`config.mk`:
```
export PLATFORM = asap7
export DESIGN_NAME = booth_mult_seq
export DESIGN_NICKNAME = d
export VERILOG_FILES = /design/src/rtl/booth_mult_seq.sv
export SDC_FILE = /design/constraint.sdc
export NUM_CORES = 1
export LEC_CHECK = 0
export ABC_AREA = 1
export ABC_CLOCK_PERIOD_IN_PS = 1380
export BUFFER_PORTS_ARGS = -buffer_cell BUFx2_ASAP7_75t_R
export CAP_MARGIN = 5
export CORE_MARGIN = 1
export CORE_UTILIZATION = 46
export CORNER = WC
export CTS_CLUSTER_DIAMETER = 8
export DETAILED_ROUTE_END_ITERATION = 10
export HOLD_SLACK_MARGIN = 15.0
export PLACE_DENSITY = 0.66
export SLEW_MARGIN = 5
export SYNTH_ARGS = -nofsm -noshare
export SYNTH_HDL_FRONTEND = slang
export SYNTH_SLANG_ARGS = --single-unit
```
`constraint.sdc`:
```
# times in ps, capacitances in fF
create_clock -name clk -period 1380 [get_ports clk]
set_input_delay 69 -clock clk [delete_from_list [all_inputs] [get_ports clk]]
set_output_delay 69 -clock clk [all_outputs]
set_load 5 [all_outputs]
```
`src/rtl/booth_mult_seq.sv`:
```
// Iterative radix-2 Booth multiplier: one add/sub-and-shift substep per clock, valid/ready handshakes.
// Define MUL_OVF_FLAG_EN to add the ovf output (product does not fit in N bits of the selected mode).
//
// state  | meaning
// S_IDLE | waiting for operands, in_ready high
// S_CALC | N+1 Booth substeps, one per cycle
// S_DONE | product valid and held until out_ready
module booth_mult_seq #(
    parameter int N = 8
) (
    input  logic           clk,
    input  logic           rst,
    input  logic           in_valid,
    output logic           in_ready,
    input  logic           is_signed,
    input  logic [N-1:0]   multiplicand,
    input  logic [N-1:0]   multiplier,
    output logic           out_valid,
    input  logic           out_ready,
    output logic [2*N-1:0] product,
`ifdef MUL_OVF_FLAG_EN
    output logic           ovf,
`endif
    output logic           busy
);
    localparam int W  = N + 1;
    localparam int CW = $clog2(N + 2);

    typedef enum logic [1:0] {S_IDLE, S_CALC, S_DONE} state_t;

    state_t         state_q, state_d;
    logic [W-1:0]   a_q, a_d, q_q, q_d, m_q, m_d;
    logic           q0_q, q0_d;
    logic [CW-1:0]  cnt_q, cnt_d;
    logic [2*N-1:0] product_q, product_d;
    logic           in_ready_q, in_ready_d;
    logic           out_valid_q, out_valid_d;
    logic           busy_q, busy_d;
    logic [W-1:0]   sum, a_n, q_n;
    logic [2*N-1:0] prod_n;
`ifdef MUL_OVF_FLAG_EN
    logic           sgn_q, sgn_d;
    logic           ovf_q, ovf_d;
`endif

    // One Booth substep: recode {Q[0],q0}, add/sub M into A, then arithmetic shift {A,Q,q0}.
    always_comb begin
        case ({q_q[0], q0_q})
            2'b10:   sum = a_q - m_q;
            2'b01:   sum = a_q + m_q;
            default: sum = a_q;
        endcase
        a_n    = {sum[W-1], sum[W-1:1]};
        q_n    = {sum[0], q_q[W-1:1]};
        prod_n = {a_n[N-2:0], q_n};
    end

    always_comb begin
        state_d   = state_q;
        a_d       = a_q;
        q_d       = q_q;
        q0_d      = q0_q;
        m_d       = m_q;
        cnt_d     = cnt_q;
        product_d = product_q;
`ifdef MUL_OVF_FLAG_EN
        sgn_d     = sgn_q;
        ovf_d     = ovf_q;
`endif
        case (state_q)
            S_IDLE: begin
                if (in_valid && in_ready_q) begin
                    a_d     = '0;
                    q0_d    = 1'b0;
                    m_d     = {is_signed & multiplicand[N-1], multiplicand};
                    q_d     = {is_signed & multiplier[N-1], multiplier};
                    cnt_d   = CW'(N + 1);
`ifdef MUL_OVF_FLAG_EN
                    sgn_d   = is_signed;
`endif
                    state_d = S_CALC;
                end
            end
            S_CALC: begin
                a_d   = a_n;
                q_d   = q_n;
                q0_d  = q_q[0];
                cnt_d = cnt_q - CW'(1);
                if (cnt_q == CW'(1)) begin
                    product_d = prod_n;
`ifdef MUL_OVF_FLAG_EN
                    if (sgn_q)
                        ovf_d = !((&prod_n[2*N-1:N-1]) || !(|prod_n[2*N-1:N-1]));
                    else
                        ovf_d = |prod_n[2*N-1:N];
`endif
                    state_d = S_DONE;
                end
            end
            S_DONE: begin
                if (out_ready)
                    state_d = S_IDLE;
            end
            default: state_d = S_IDLE;
        endcase
        in_ready_d  = (state_d == S_IDLE);
        out_valid_d = (state_d == S_DONE);
        busy_d      = (state_d != S_IDLE);
    end

    always_ff @(posedge clk or posedge rst) begin
        if (rst) begin
            state_q     <= S_IDLE;
            a_q         <= '0;
            q_q         <= '0;
            q0_q        <= 1'b0;
            m_q         <= '0;
            cnt_q       <= '0;
            product_q   <= '0;
            in_ready_q  <= 1'b1;
            out_valid_q <= 1'b0;
            busy_q      <= 1'b0;
`ifdef MUL_OVF_FLAG_EN
            sgn_q       <= 1'b0;
            ovf_q       <= 1'b0;
`endif
        end else begin
            state_q     <= state_d;
            a_q         <= a_d;
            q_q         <= q_d;
            q0_q        <= q0_d;
            m_q         <= m_d;
            cnt_q       <= cnt_d;
            product_q   <= product_d;
            in_ready_q  <= in_ready_d;
            out_valid_q <= out_valid_d;
            busy_q      <= busy_d;
`ifdef MUL_OVF_FLAG_EN
            sgn_q       <= sgn_d;
            ovf_q       <= ovf_d;
`endif
        end
    end

    assign in_ready  = in_ready_q;
    assign out_valid = out_valid_q;
    assign busy      = busy_q;
    assign product   = product_q;
`ifdef MUL_OVF_FLAG_EN
    assign ovf       = ovf_q;
`endif

endmodule

```
==> impl_metrics.env, run 1 <==
export IMPL_status="finished clean"
export IMPL_nNetsFinal=458
export IMPL_ctsResizeCount=0
export IMPL_vias=3080
export IMPL_startpoint_type="flop"
export IMPL_synth_avg_cell_area_sq_um=0.1393
export IMPL_yosys_warnings=1
export IMPL_post_route_drc_count=0
export IMPL_clkTransAtPathRegs_ps=82
export IMPL_grt_pass1_wl_mm=1.313
export IMPL_wl_um=802
export IMPL_ir_worst_vdd_v=0.001373
export IMPL_rsz0062_at_grt="false"
export IMPL_nFillCells=539
export IMPL_grt_util_m2=0.1754
export IMPL_cp_required_ps=1445
export IMPL_synth_cells=326
export IMPL_netlist_area_sq_um=45.40
export IMPL_drv_cap=0
export IMPL_arrival_ps=656
export IMPL_place_hpwl_um=605.4
export IMPL_root_buffer="BUFx2"
export IMPL_ys_seq_area_frac=0.4258
export IMPL_dieArea_sq_um=142.4
export IMPL_hold_class="primary input to async pin"
export IMPL_cp_end_kind="flop"
export IMPL_synth_main_ff_cell="DFFASRHQNx1"
export IMPL_globalRouteTotalUtil=0.07288
export IMPL_antenna_cells=0
export IMPL_relSlewSlack=0.3241
export IMPL_grt_ovfl_total=0
export IMPL_fin_tns_setup_ps=0
export IMPL_synth_top_area_frac=0.4258
export IMPL_setup_viol=0
export IMPL_drive_gt1_frac=0.2569
export IMPL_layout_cells_non_filler=508
export IMPL_antenna_left=0
export IMPL_grt_pass1_vias=2815
export IMPL_num_rows=36
export IMPL_cts_tree="built"
export IMPL_ioPinCount=40
export IMPL_place_inst=476
export IMPL_finalHoldViolCount=0
export IMPL_globalRoutem3Util=0.1424
export IMPL_routed_via_density=6.063
export IMPL_multiInputGateArea_sq_um=21.86
export IMPL_finalMaxSlewViolations=0
export IMPL_netlist_top_cells_area="DFFASRHQNx1 (43%), INVx1 (5.8%), OAI21x1 (5.4%)"
export IMPL_initial_core_util=0.4727
export IMPL_worst_skew_pair_late_latency_ps=90
export IMPL_yosys_area_top_type="DFFASRHQNx1"
export IMPL_wire_per_inst_um=1.579
export IMPL_gp_congestion=0.5379
export IMPL_first_iter_violations=73
export IMPL_post_route_period_util=0.4283
export IMPL_htreeDepth=2
export IMPL_cts_sinks=51
export IMPL_ys_ff_latch=51
export IMPL_grt_max_degree=34
export IMPL_area_delta_synth_final_pct=18.98
export IMPL_worstMarginPinSlew_ps=216.3
export IMPL_cts_made_buffers=5
export IMPL_crit_path_max_fanout=8
export IMPL_cts_buffer_depth=2
export IMPL_io_buffers=39
export IMPL_die_h_um=11.93
export IMPL_synth_cell_type_count=35
export IMPL_power_density_nw_per_um2=4629
export IMPL_leakage_uw=0.4448
export IMPL_use_m4=0.02272
export IMPL_fmax_mhz=1692
export IMPL_register_area_sq_um=19.33
export IMPL_grt_busiest_layer="M2"
export IMPL_path_class="flop to flop"
export IMPL_die_x_um=11.93
export IMPL_period_needed_ps=591.1
export IMPL_core_area_sq_um=96.05
export IMPL_dr_pass1_iters=2
export IMPL_synthArstFlopShare=1.000
export IMPL_skew_ps=11.30
cell type report:
cell class,instances,area share
flip-flops and latches,51,0.3579
multi-input cells,197,0.4046
repair buffers,65,0.08772
inverters,64,0.05371
well taps,72,0.03887
tie cells,51,0.04130
clock inverters,3,0.009177
clock buffers,5,0.006748
cells in the mapped netlist (all sizes together), types with 7 or more instances:
cell	instances
AO21	22
XOR2	7
AND3	14
DFFASRHQN	51
AO221	8
NOR2	27
INV	64
AO22	12
OAI21	21
NAND2	25
AOI21	19
BUF	13
AND2	9
stage by stage:
stage                     worst slack [ps]  hold WS (ps)    util  instance area, sq um  power (uW)
final                                788.9         17.29  0.5624                 54.02       250.1
after detailed placement             795.8         85.55  0.5352                 51.41       234.7
after global placement               803.2         83.67  0.5352                 51.41       233.1
after global routing                 768.1         15.58  0.5624                 54.02       262.3
after floorplan                      829.8         78.39       -                 47.59       219.8
after CTS                            785.3         17.49  0.5571                 53.51       251.3
registers in the layout, indices dropped and copies added (netlist names):
name / cells
cnt_q: 4
q_q: 9
state_q: 1
product: 16
out_valid: 1
a_q: 8
m_q: 9
q0_q: 1
busy: 1
in_ready: 1
timing repair:
action,4_1_cts,5_1_grt
setup buffers,0,0
hold buffers,17,7
endpoints found under the hold margin,17,8
worst paths after layout:
path,start,to,slack [ps],cells past startpoint
worst max register to register,m_q[0],a_q[5],789,11
worst min-delay path,rst,product[9],17,2
worst max-delay path,m_q[0],a_q[5],789,11
min in group clk,multiplicand[0],m_q[0],22,3
worst min register to register,product[13],product[13],81,1
max in group asynchronous,rst,in_ready,1149,3
routing by layer:
metal | wire (um) | share of wire | vias to the layer above
M6 | 0 | 0 | 0
M2 | 329 | 0.41 | 1699
M1 | - | - | 1219
M4 | 62 | 0.077 | 24
M5 | 24 | 0.030 | 0
M3 | 386 | 0.48 | 138
M7 | 0 | 0 | -
cell usage in the layout, fill, tap and decap left out, types with 4 or more instances in the layout:
cell type    count
AND2x2           8
INVx3            4
AOI21x1         19
OA21x2           4
NAND2x2          4
AND3x1          14
AO221x1          8
OR3x1            4
NAND3x1          5
INVx1           59
BUFx2           70
XOR2x2           5
AO22x1          12
NAND2x1         21
DFFASRHQNx1     51
NOR3x1           4
AO21x1          21
TIEHIx1         51
OAI21x1         21
NOR2x1          24
cells by family (layout without fill, tap and decap cells):
group,count (synthesis),after routing,synth area share
xor+xnor,9,9,0.03243
buf+inv,77,137,0.09184
flops,51,51,0.4258
compound gates,93,93,0.2347
fa+ha+maj,3,3,0.01188
simple gates,92,92,0.2023
other cells,1,51,0.0009634
report_power, final:
part / switching [uW] / internal [uW] / leakage (uW) / total (uW)
clock network: 12.3 / 4.14 / 0.00920 / 16.4
logic: 93.7 / 68.1 / 0.321 / 162
registers: 15.6 / 55.9 / 0.115 / 71.6
total: 122 / 128 / 0.445 / 250
critical path, stage by stage, from the launching register on:
cell and delay, ps:
DFFASRHQNx1 159, AO21x1 52, XOR2x2 46, FAx1 61
OR2x2 52, AOI21x1 17, AOI21x1 39, OAI21x1 29
AO21x1 39, AOI21x1 25, OAI21x1 27, NAND2x2 21
Power figures use the tool's default switching activity.
==> inputs of run 2 (changes only) <==
--- a/config.mk
+++ b/config.mk
@@ -5,8 +5,8 @@
 export SDC_FILE = /design/constraint.sdc
 export NUM_CORES = 1
 export LEC_CHECK = 0
-export ABC_AREA = 1
-export ABC_CLOCK_PERIOD_IN_PS = 1380
+export ABC_AREA = 0
+export ABC_CLOCK_PERIOD_IN_PS = 480
 export BUFFER_PORTS_ARGS = -buffer_cell BUFx2_ASAP7_75t_R
 export CAP_MARGIN = 5
 export CORE_MARGIN = 1
@@ -15,7 +15,7 @@
 export CTS_CLUSTER_DIAMETER = 8
 export DETAILED_ROUTE_END_ITERATION = 10
 export HOLD_SLACK_MARGIN = 15.0
-export PLACE_DENSITY = 0.66
+export PLACE_DENSITY = 0.68
 export SLEW_MARGIN = 5
 export SYNTH_ARGS = -nofsm -noshare
 export SYNTH_HDL_FRONTEND = slang
==> constraint.sdc (replaced) <==
# times in ps, capacitances in fF
create_clock -name clk -period 480 [get_ports clk]
set_input_delay 24 -clock clk [delete_from_list [all_inputs] [get_ports clk]]
set_output_delay 24 -clock clk [all_outputs]
set_load 5 [all_outputs]
==> run 2 against run 1 <==
  * The flow now finishes with violations (setup timing)
  * Register-to-register slack lost 1000 ps
  * Clock power grew to 2.9 times the previous value
  * Sequential share of layout area decreased by 3.2 points
  * First-iteration DRC count increased by 15%
  * Global-route usage rose by 0.69 points
  * Combinational power grew to 3.4 times the previous value
  * Core utilization up 5.1 points
  * Power rose to 3.2 times the previous value
  * Synthesized area grew 1.3%
  * Largest cell class unchanged
  * Highest routed layer unchanged
==> impl_metrics.env, run 2 <==
export IMPL_status="finished with violations"
export IMPL_violations="setup timing"
export IMPL_finalHoldViolCount=0
export IMPL_fin_ws_ps=-215.2
export IMPL_cp_end_kind="flop"
export IMPL_wire_per_inst_um=1.650
export IMPL_r2r_cells=13
export IMPL_place_hpwl_um=692.8
export IMPL_drv_cap=0
export IMPL_routed_via_density=6.281
export IMPL_pwr_share_comb=0.690
export IMPL_post_route_drc_count=0
export IMPL_timing_rr_end="product[15]"
export IMPL_grt_pass1_vias=3301
export IMPL_die_h_um=12.00
export IMPL_cp_slowest_stage_delay_ps=117
export IMPL_cts_tree="built"
export IMPL_route_m3_wl_um=472
export IMPL_crit_buf_inv=2
export IMPL_critPathTopFamily="simple AND/OR/NAND/NOR gates"
export IMPL_cp_required_ps=545
export IMPL_ioPinCount=40
export IMPL_root_buffer="BUFx2"
export IMPL_globalRouteTotalUtil=0.07973
export IMPL_setup_viol=12
export IMPL_cp_cell_sequence="INVx2 -> AO21x1 -> XOR2x2 -> FAx1 -> FAx1 -> INVx1 -> AND4x2 -> OR4x1 -> AOI221x1 -> OR4x2 -> NAND3x1 -> AND4x1 -> OA211x2"
export IMPL_nNetsFinal=513
export IMPL_netlist_top_cells_count="DFFASRHQNx1 (51), INVx1 (46), OA21x2 (24)"
export IMPL_drive_gt1_frac=0.4582
export IMPL_fmax_mhz=1438
export IMPL_io_buffers=39
export IMPL_cts_sinks=51
export IMPL_initial_core_util=0.4761
export IMPL_synth_avg_cell_area_sq_um=0.1442
export IMPL_first_iter_violations=84
export IMPL_crit_path_frequent_cell="FAx1"
export IMPL_synth_most_common_cell="DFFASRHQNx1"
export IMPL_netlist_top_cells_area="DFFASRHQNx1 (42%), OA21x2 (5.3%), XNOR2x2 (4.5%)"
export IMPL_clkTransAtPathRegs_ps=80
export IMPL_cts_made_buffers=5
export IMPL_seqPwrFrac=0.249
export IMPL_dieArea_sq_um=144.0
export IMPL_die_x_um=12.00
export IMPL_post_route_period_util=1.448
export IMPL_grt_pass1_wl_mm=1.542
export IMPL_ys_ff_latch=51
export IMPL_num_rows=36
export IMPL_post_route_util=0.6137
export IMPL_hold_class="primary input to flop"
export IMPL_core_area_sq_um=96.58
export IMPL_p_switching_uw=346.8
export IMPL_wl_um=929
export IMPL_area_delta_synth_final_pct=28.88
export IMPL_mostFrequentLayoutCells="BUFx2 (132), DFFASRHQNx1 (51), TIEHIx1 (51)"
export IMPL_m2Wirelength_um=342
export IMPL_rsz0062_at_grt="true"
export IMPL_cts_buffer_depth=2
export IMPL_ys_seq_area_frac=0.4204
export IMPL_antenna_left=0
export IMPL_ir_worst_vdd_v=0.003913
export IMPL_worst_path_stages=13
export IMPL_synth_cells=319
export IMPL_dr_pass1_iters=4
export IMPL_arrival_ps=760
export IMPL_power_uw=796.3
export IMPL_synth_main_ff_cell="DFFASRHQNx1"
export IMPL_skew_ps=12.00
export IMPL_htreeDepth=2
export IMPL_period_needed_ps=695.2
export IMPL_swShare=0.4355
export IMPL_worst_skew_pair_late_latency_ps=91
export IMPL_finalMaxSlewViolations=0
export IMPL_vias=3536
export IMPL_synthArstFlopShare=1.000
export IMPL_yosys_area_top_type="DFFASRHQNx1"
export IMPL_crit_path_max_fanout=7
export IMPL_leakage_uw=0.5597
export IMPL_synth_top_area_frac=0.4204
export IMPL_route_m4_wl_um=94
export IMPL_mostFrequentLayoutCell="BUFx2"
export IMPL_synth_cell_type_count=40
export IMPL_largest_reg_flops=16
export IMPL_grt_max_degree=36
export IMPL_yosys_warnings=1
export IMPL_cp_slowest_cell="DFFASRHQNx1"
export IMPL_worstMarginPinSlew_ps=235.7
export IMPL_relSlewSlack=0.2635
export IMPL_grt_ovfl_total=0
export IMPL_startpoint_type="flop"
export IMPL_nFillCells=537
export IMPL_p_int_uw=449.0
export IMPL_r2r_slack_ps=-215
export IMPL_critPathLaunch="q0_q"
export IMPL_path_class="flop to flop"
export IMPL_power_density_nw_per_um2=13440
export IMPL_gp_congestion=0.5485
export IMPL_r2r_start="q0_q"
export IMPL_antenna_cells=0
export IMPL_endpoint="product[15]"
export IMPL_power_frac_clock=0.060
export IMPL_netlist_area_sq_um=45.99
[run 2: cell families (layout without fill, tap and decap cells)]
group / count (synthesis) / count (layout) / synth area share
AOI/OAI and AO/OA: 82 / 82 / 0.2185
xor gates and xnor gates: 16 / 16 / 0.05580
adders and majority gates: 4 / 4 / 0.01458
buffers and inverters: 71 / 193 / 0.09068
DFF: 51 / 51 / 0.4204
other: 1 / 51 / 0.0009512
and+or+nand+nor: 94 / 94 / 0.1991
[run 2: timing repair]
item / in CTS / in global routing
setup endpoints to repair: 13 / 13
setup buffers: 1 / 0
endpoints found under the hold margin: 55 / 0
gates resized for setup: 5 / 1
pin swaps: 7 / 1
hold buffers: 57 / 0
[run 2: cell type report]
cell class | count | area (sq um) | share of cell area
Timing Repair Buffer | 138 | 10.34 | 0.1744
Sequential cell | 51 | 19.33 | 0.3262
Multi-Input combinational cell | 196 | 22.48 | 0.3793
Tie cell | 51 | 2.231 | 0.03764
Inverter | 47 | 2.085 | 0.03518
Clock buffer | 5 | 0.3645 | 0.006150
Clock inverter | 3 | 0.3353 | 0.005658
Tap cell | 72 | 2.100 | 0.03542
[run 2: how the worst min path moves through the flow]
stage | start | to | slack, ps | cells after the start
floorplan | out_ready | out_valid | 37 | 2
global placement | out_ready | out_valid | 63 | 3
detailed placement | out_ready | out_valid | 62 | 3
CTS | out_ready | out_valid | 16 | 6
global route | multiplicand[7] | m_q[8] | 17 | 5
finish | out_ready | out_valid | 19 | 6
[run 2: metrics by stage]
step	area, sq um	TNS [ps]	setup slack [ps]	hold WS [ps]	std cells
after global placement	54.25	-1126	-209.9	63.03	497
after floorplan	48.32	-1479	-297.7	36.88	369
after global routing	59.27	-1617	-244.7	16.81	563
final	59.27	-1360	-215.2	18.61	563
after detailed placement	54.25	-1219	-221.5	62.37	497
after CTS	59.25	-1374	-215.0	15.67	563
[run 2: metal layers]
metal / GRT usage / share of wire / vias to the layer above
M1: - / - / 1384
M2: 0.1842 / 0.37 / 1929
M3: 0.1653 / 0.51 / 199
M4: 0.02362 / 0.10 / 24
M5: 0.01431 / 0.020 / 0
M6: 0 / 0 / 0
M7: 0 / 0 / -
[run 2: worst min-delay path: stages]
cell     delay [ps]
BUFx2            19
BUFx2            23
BUFx2            23
OR3x1            21
BUFx2            24
NAND2x1          12
[run 2: power by group through the flow]
stage / Sequential, uW / Combinational (uW) / Clock, uW
after global routing: 202 / 576 / 50.8
after CTS: 199 / 548 / 48.7
after floorplan: 197 / 439 / 0
after global placement: 201 / 516 / 0
final: 199 / 550 / 48.0
after detailed placement: 202 / 520 / 0
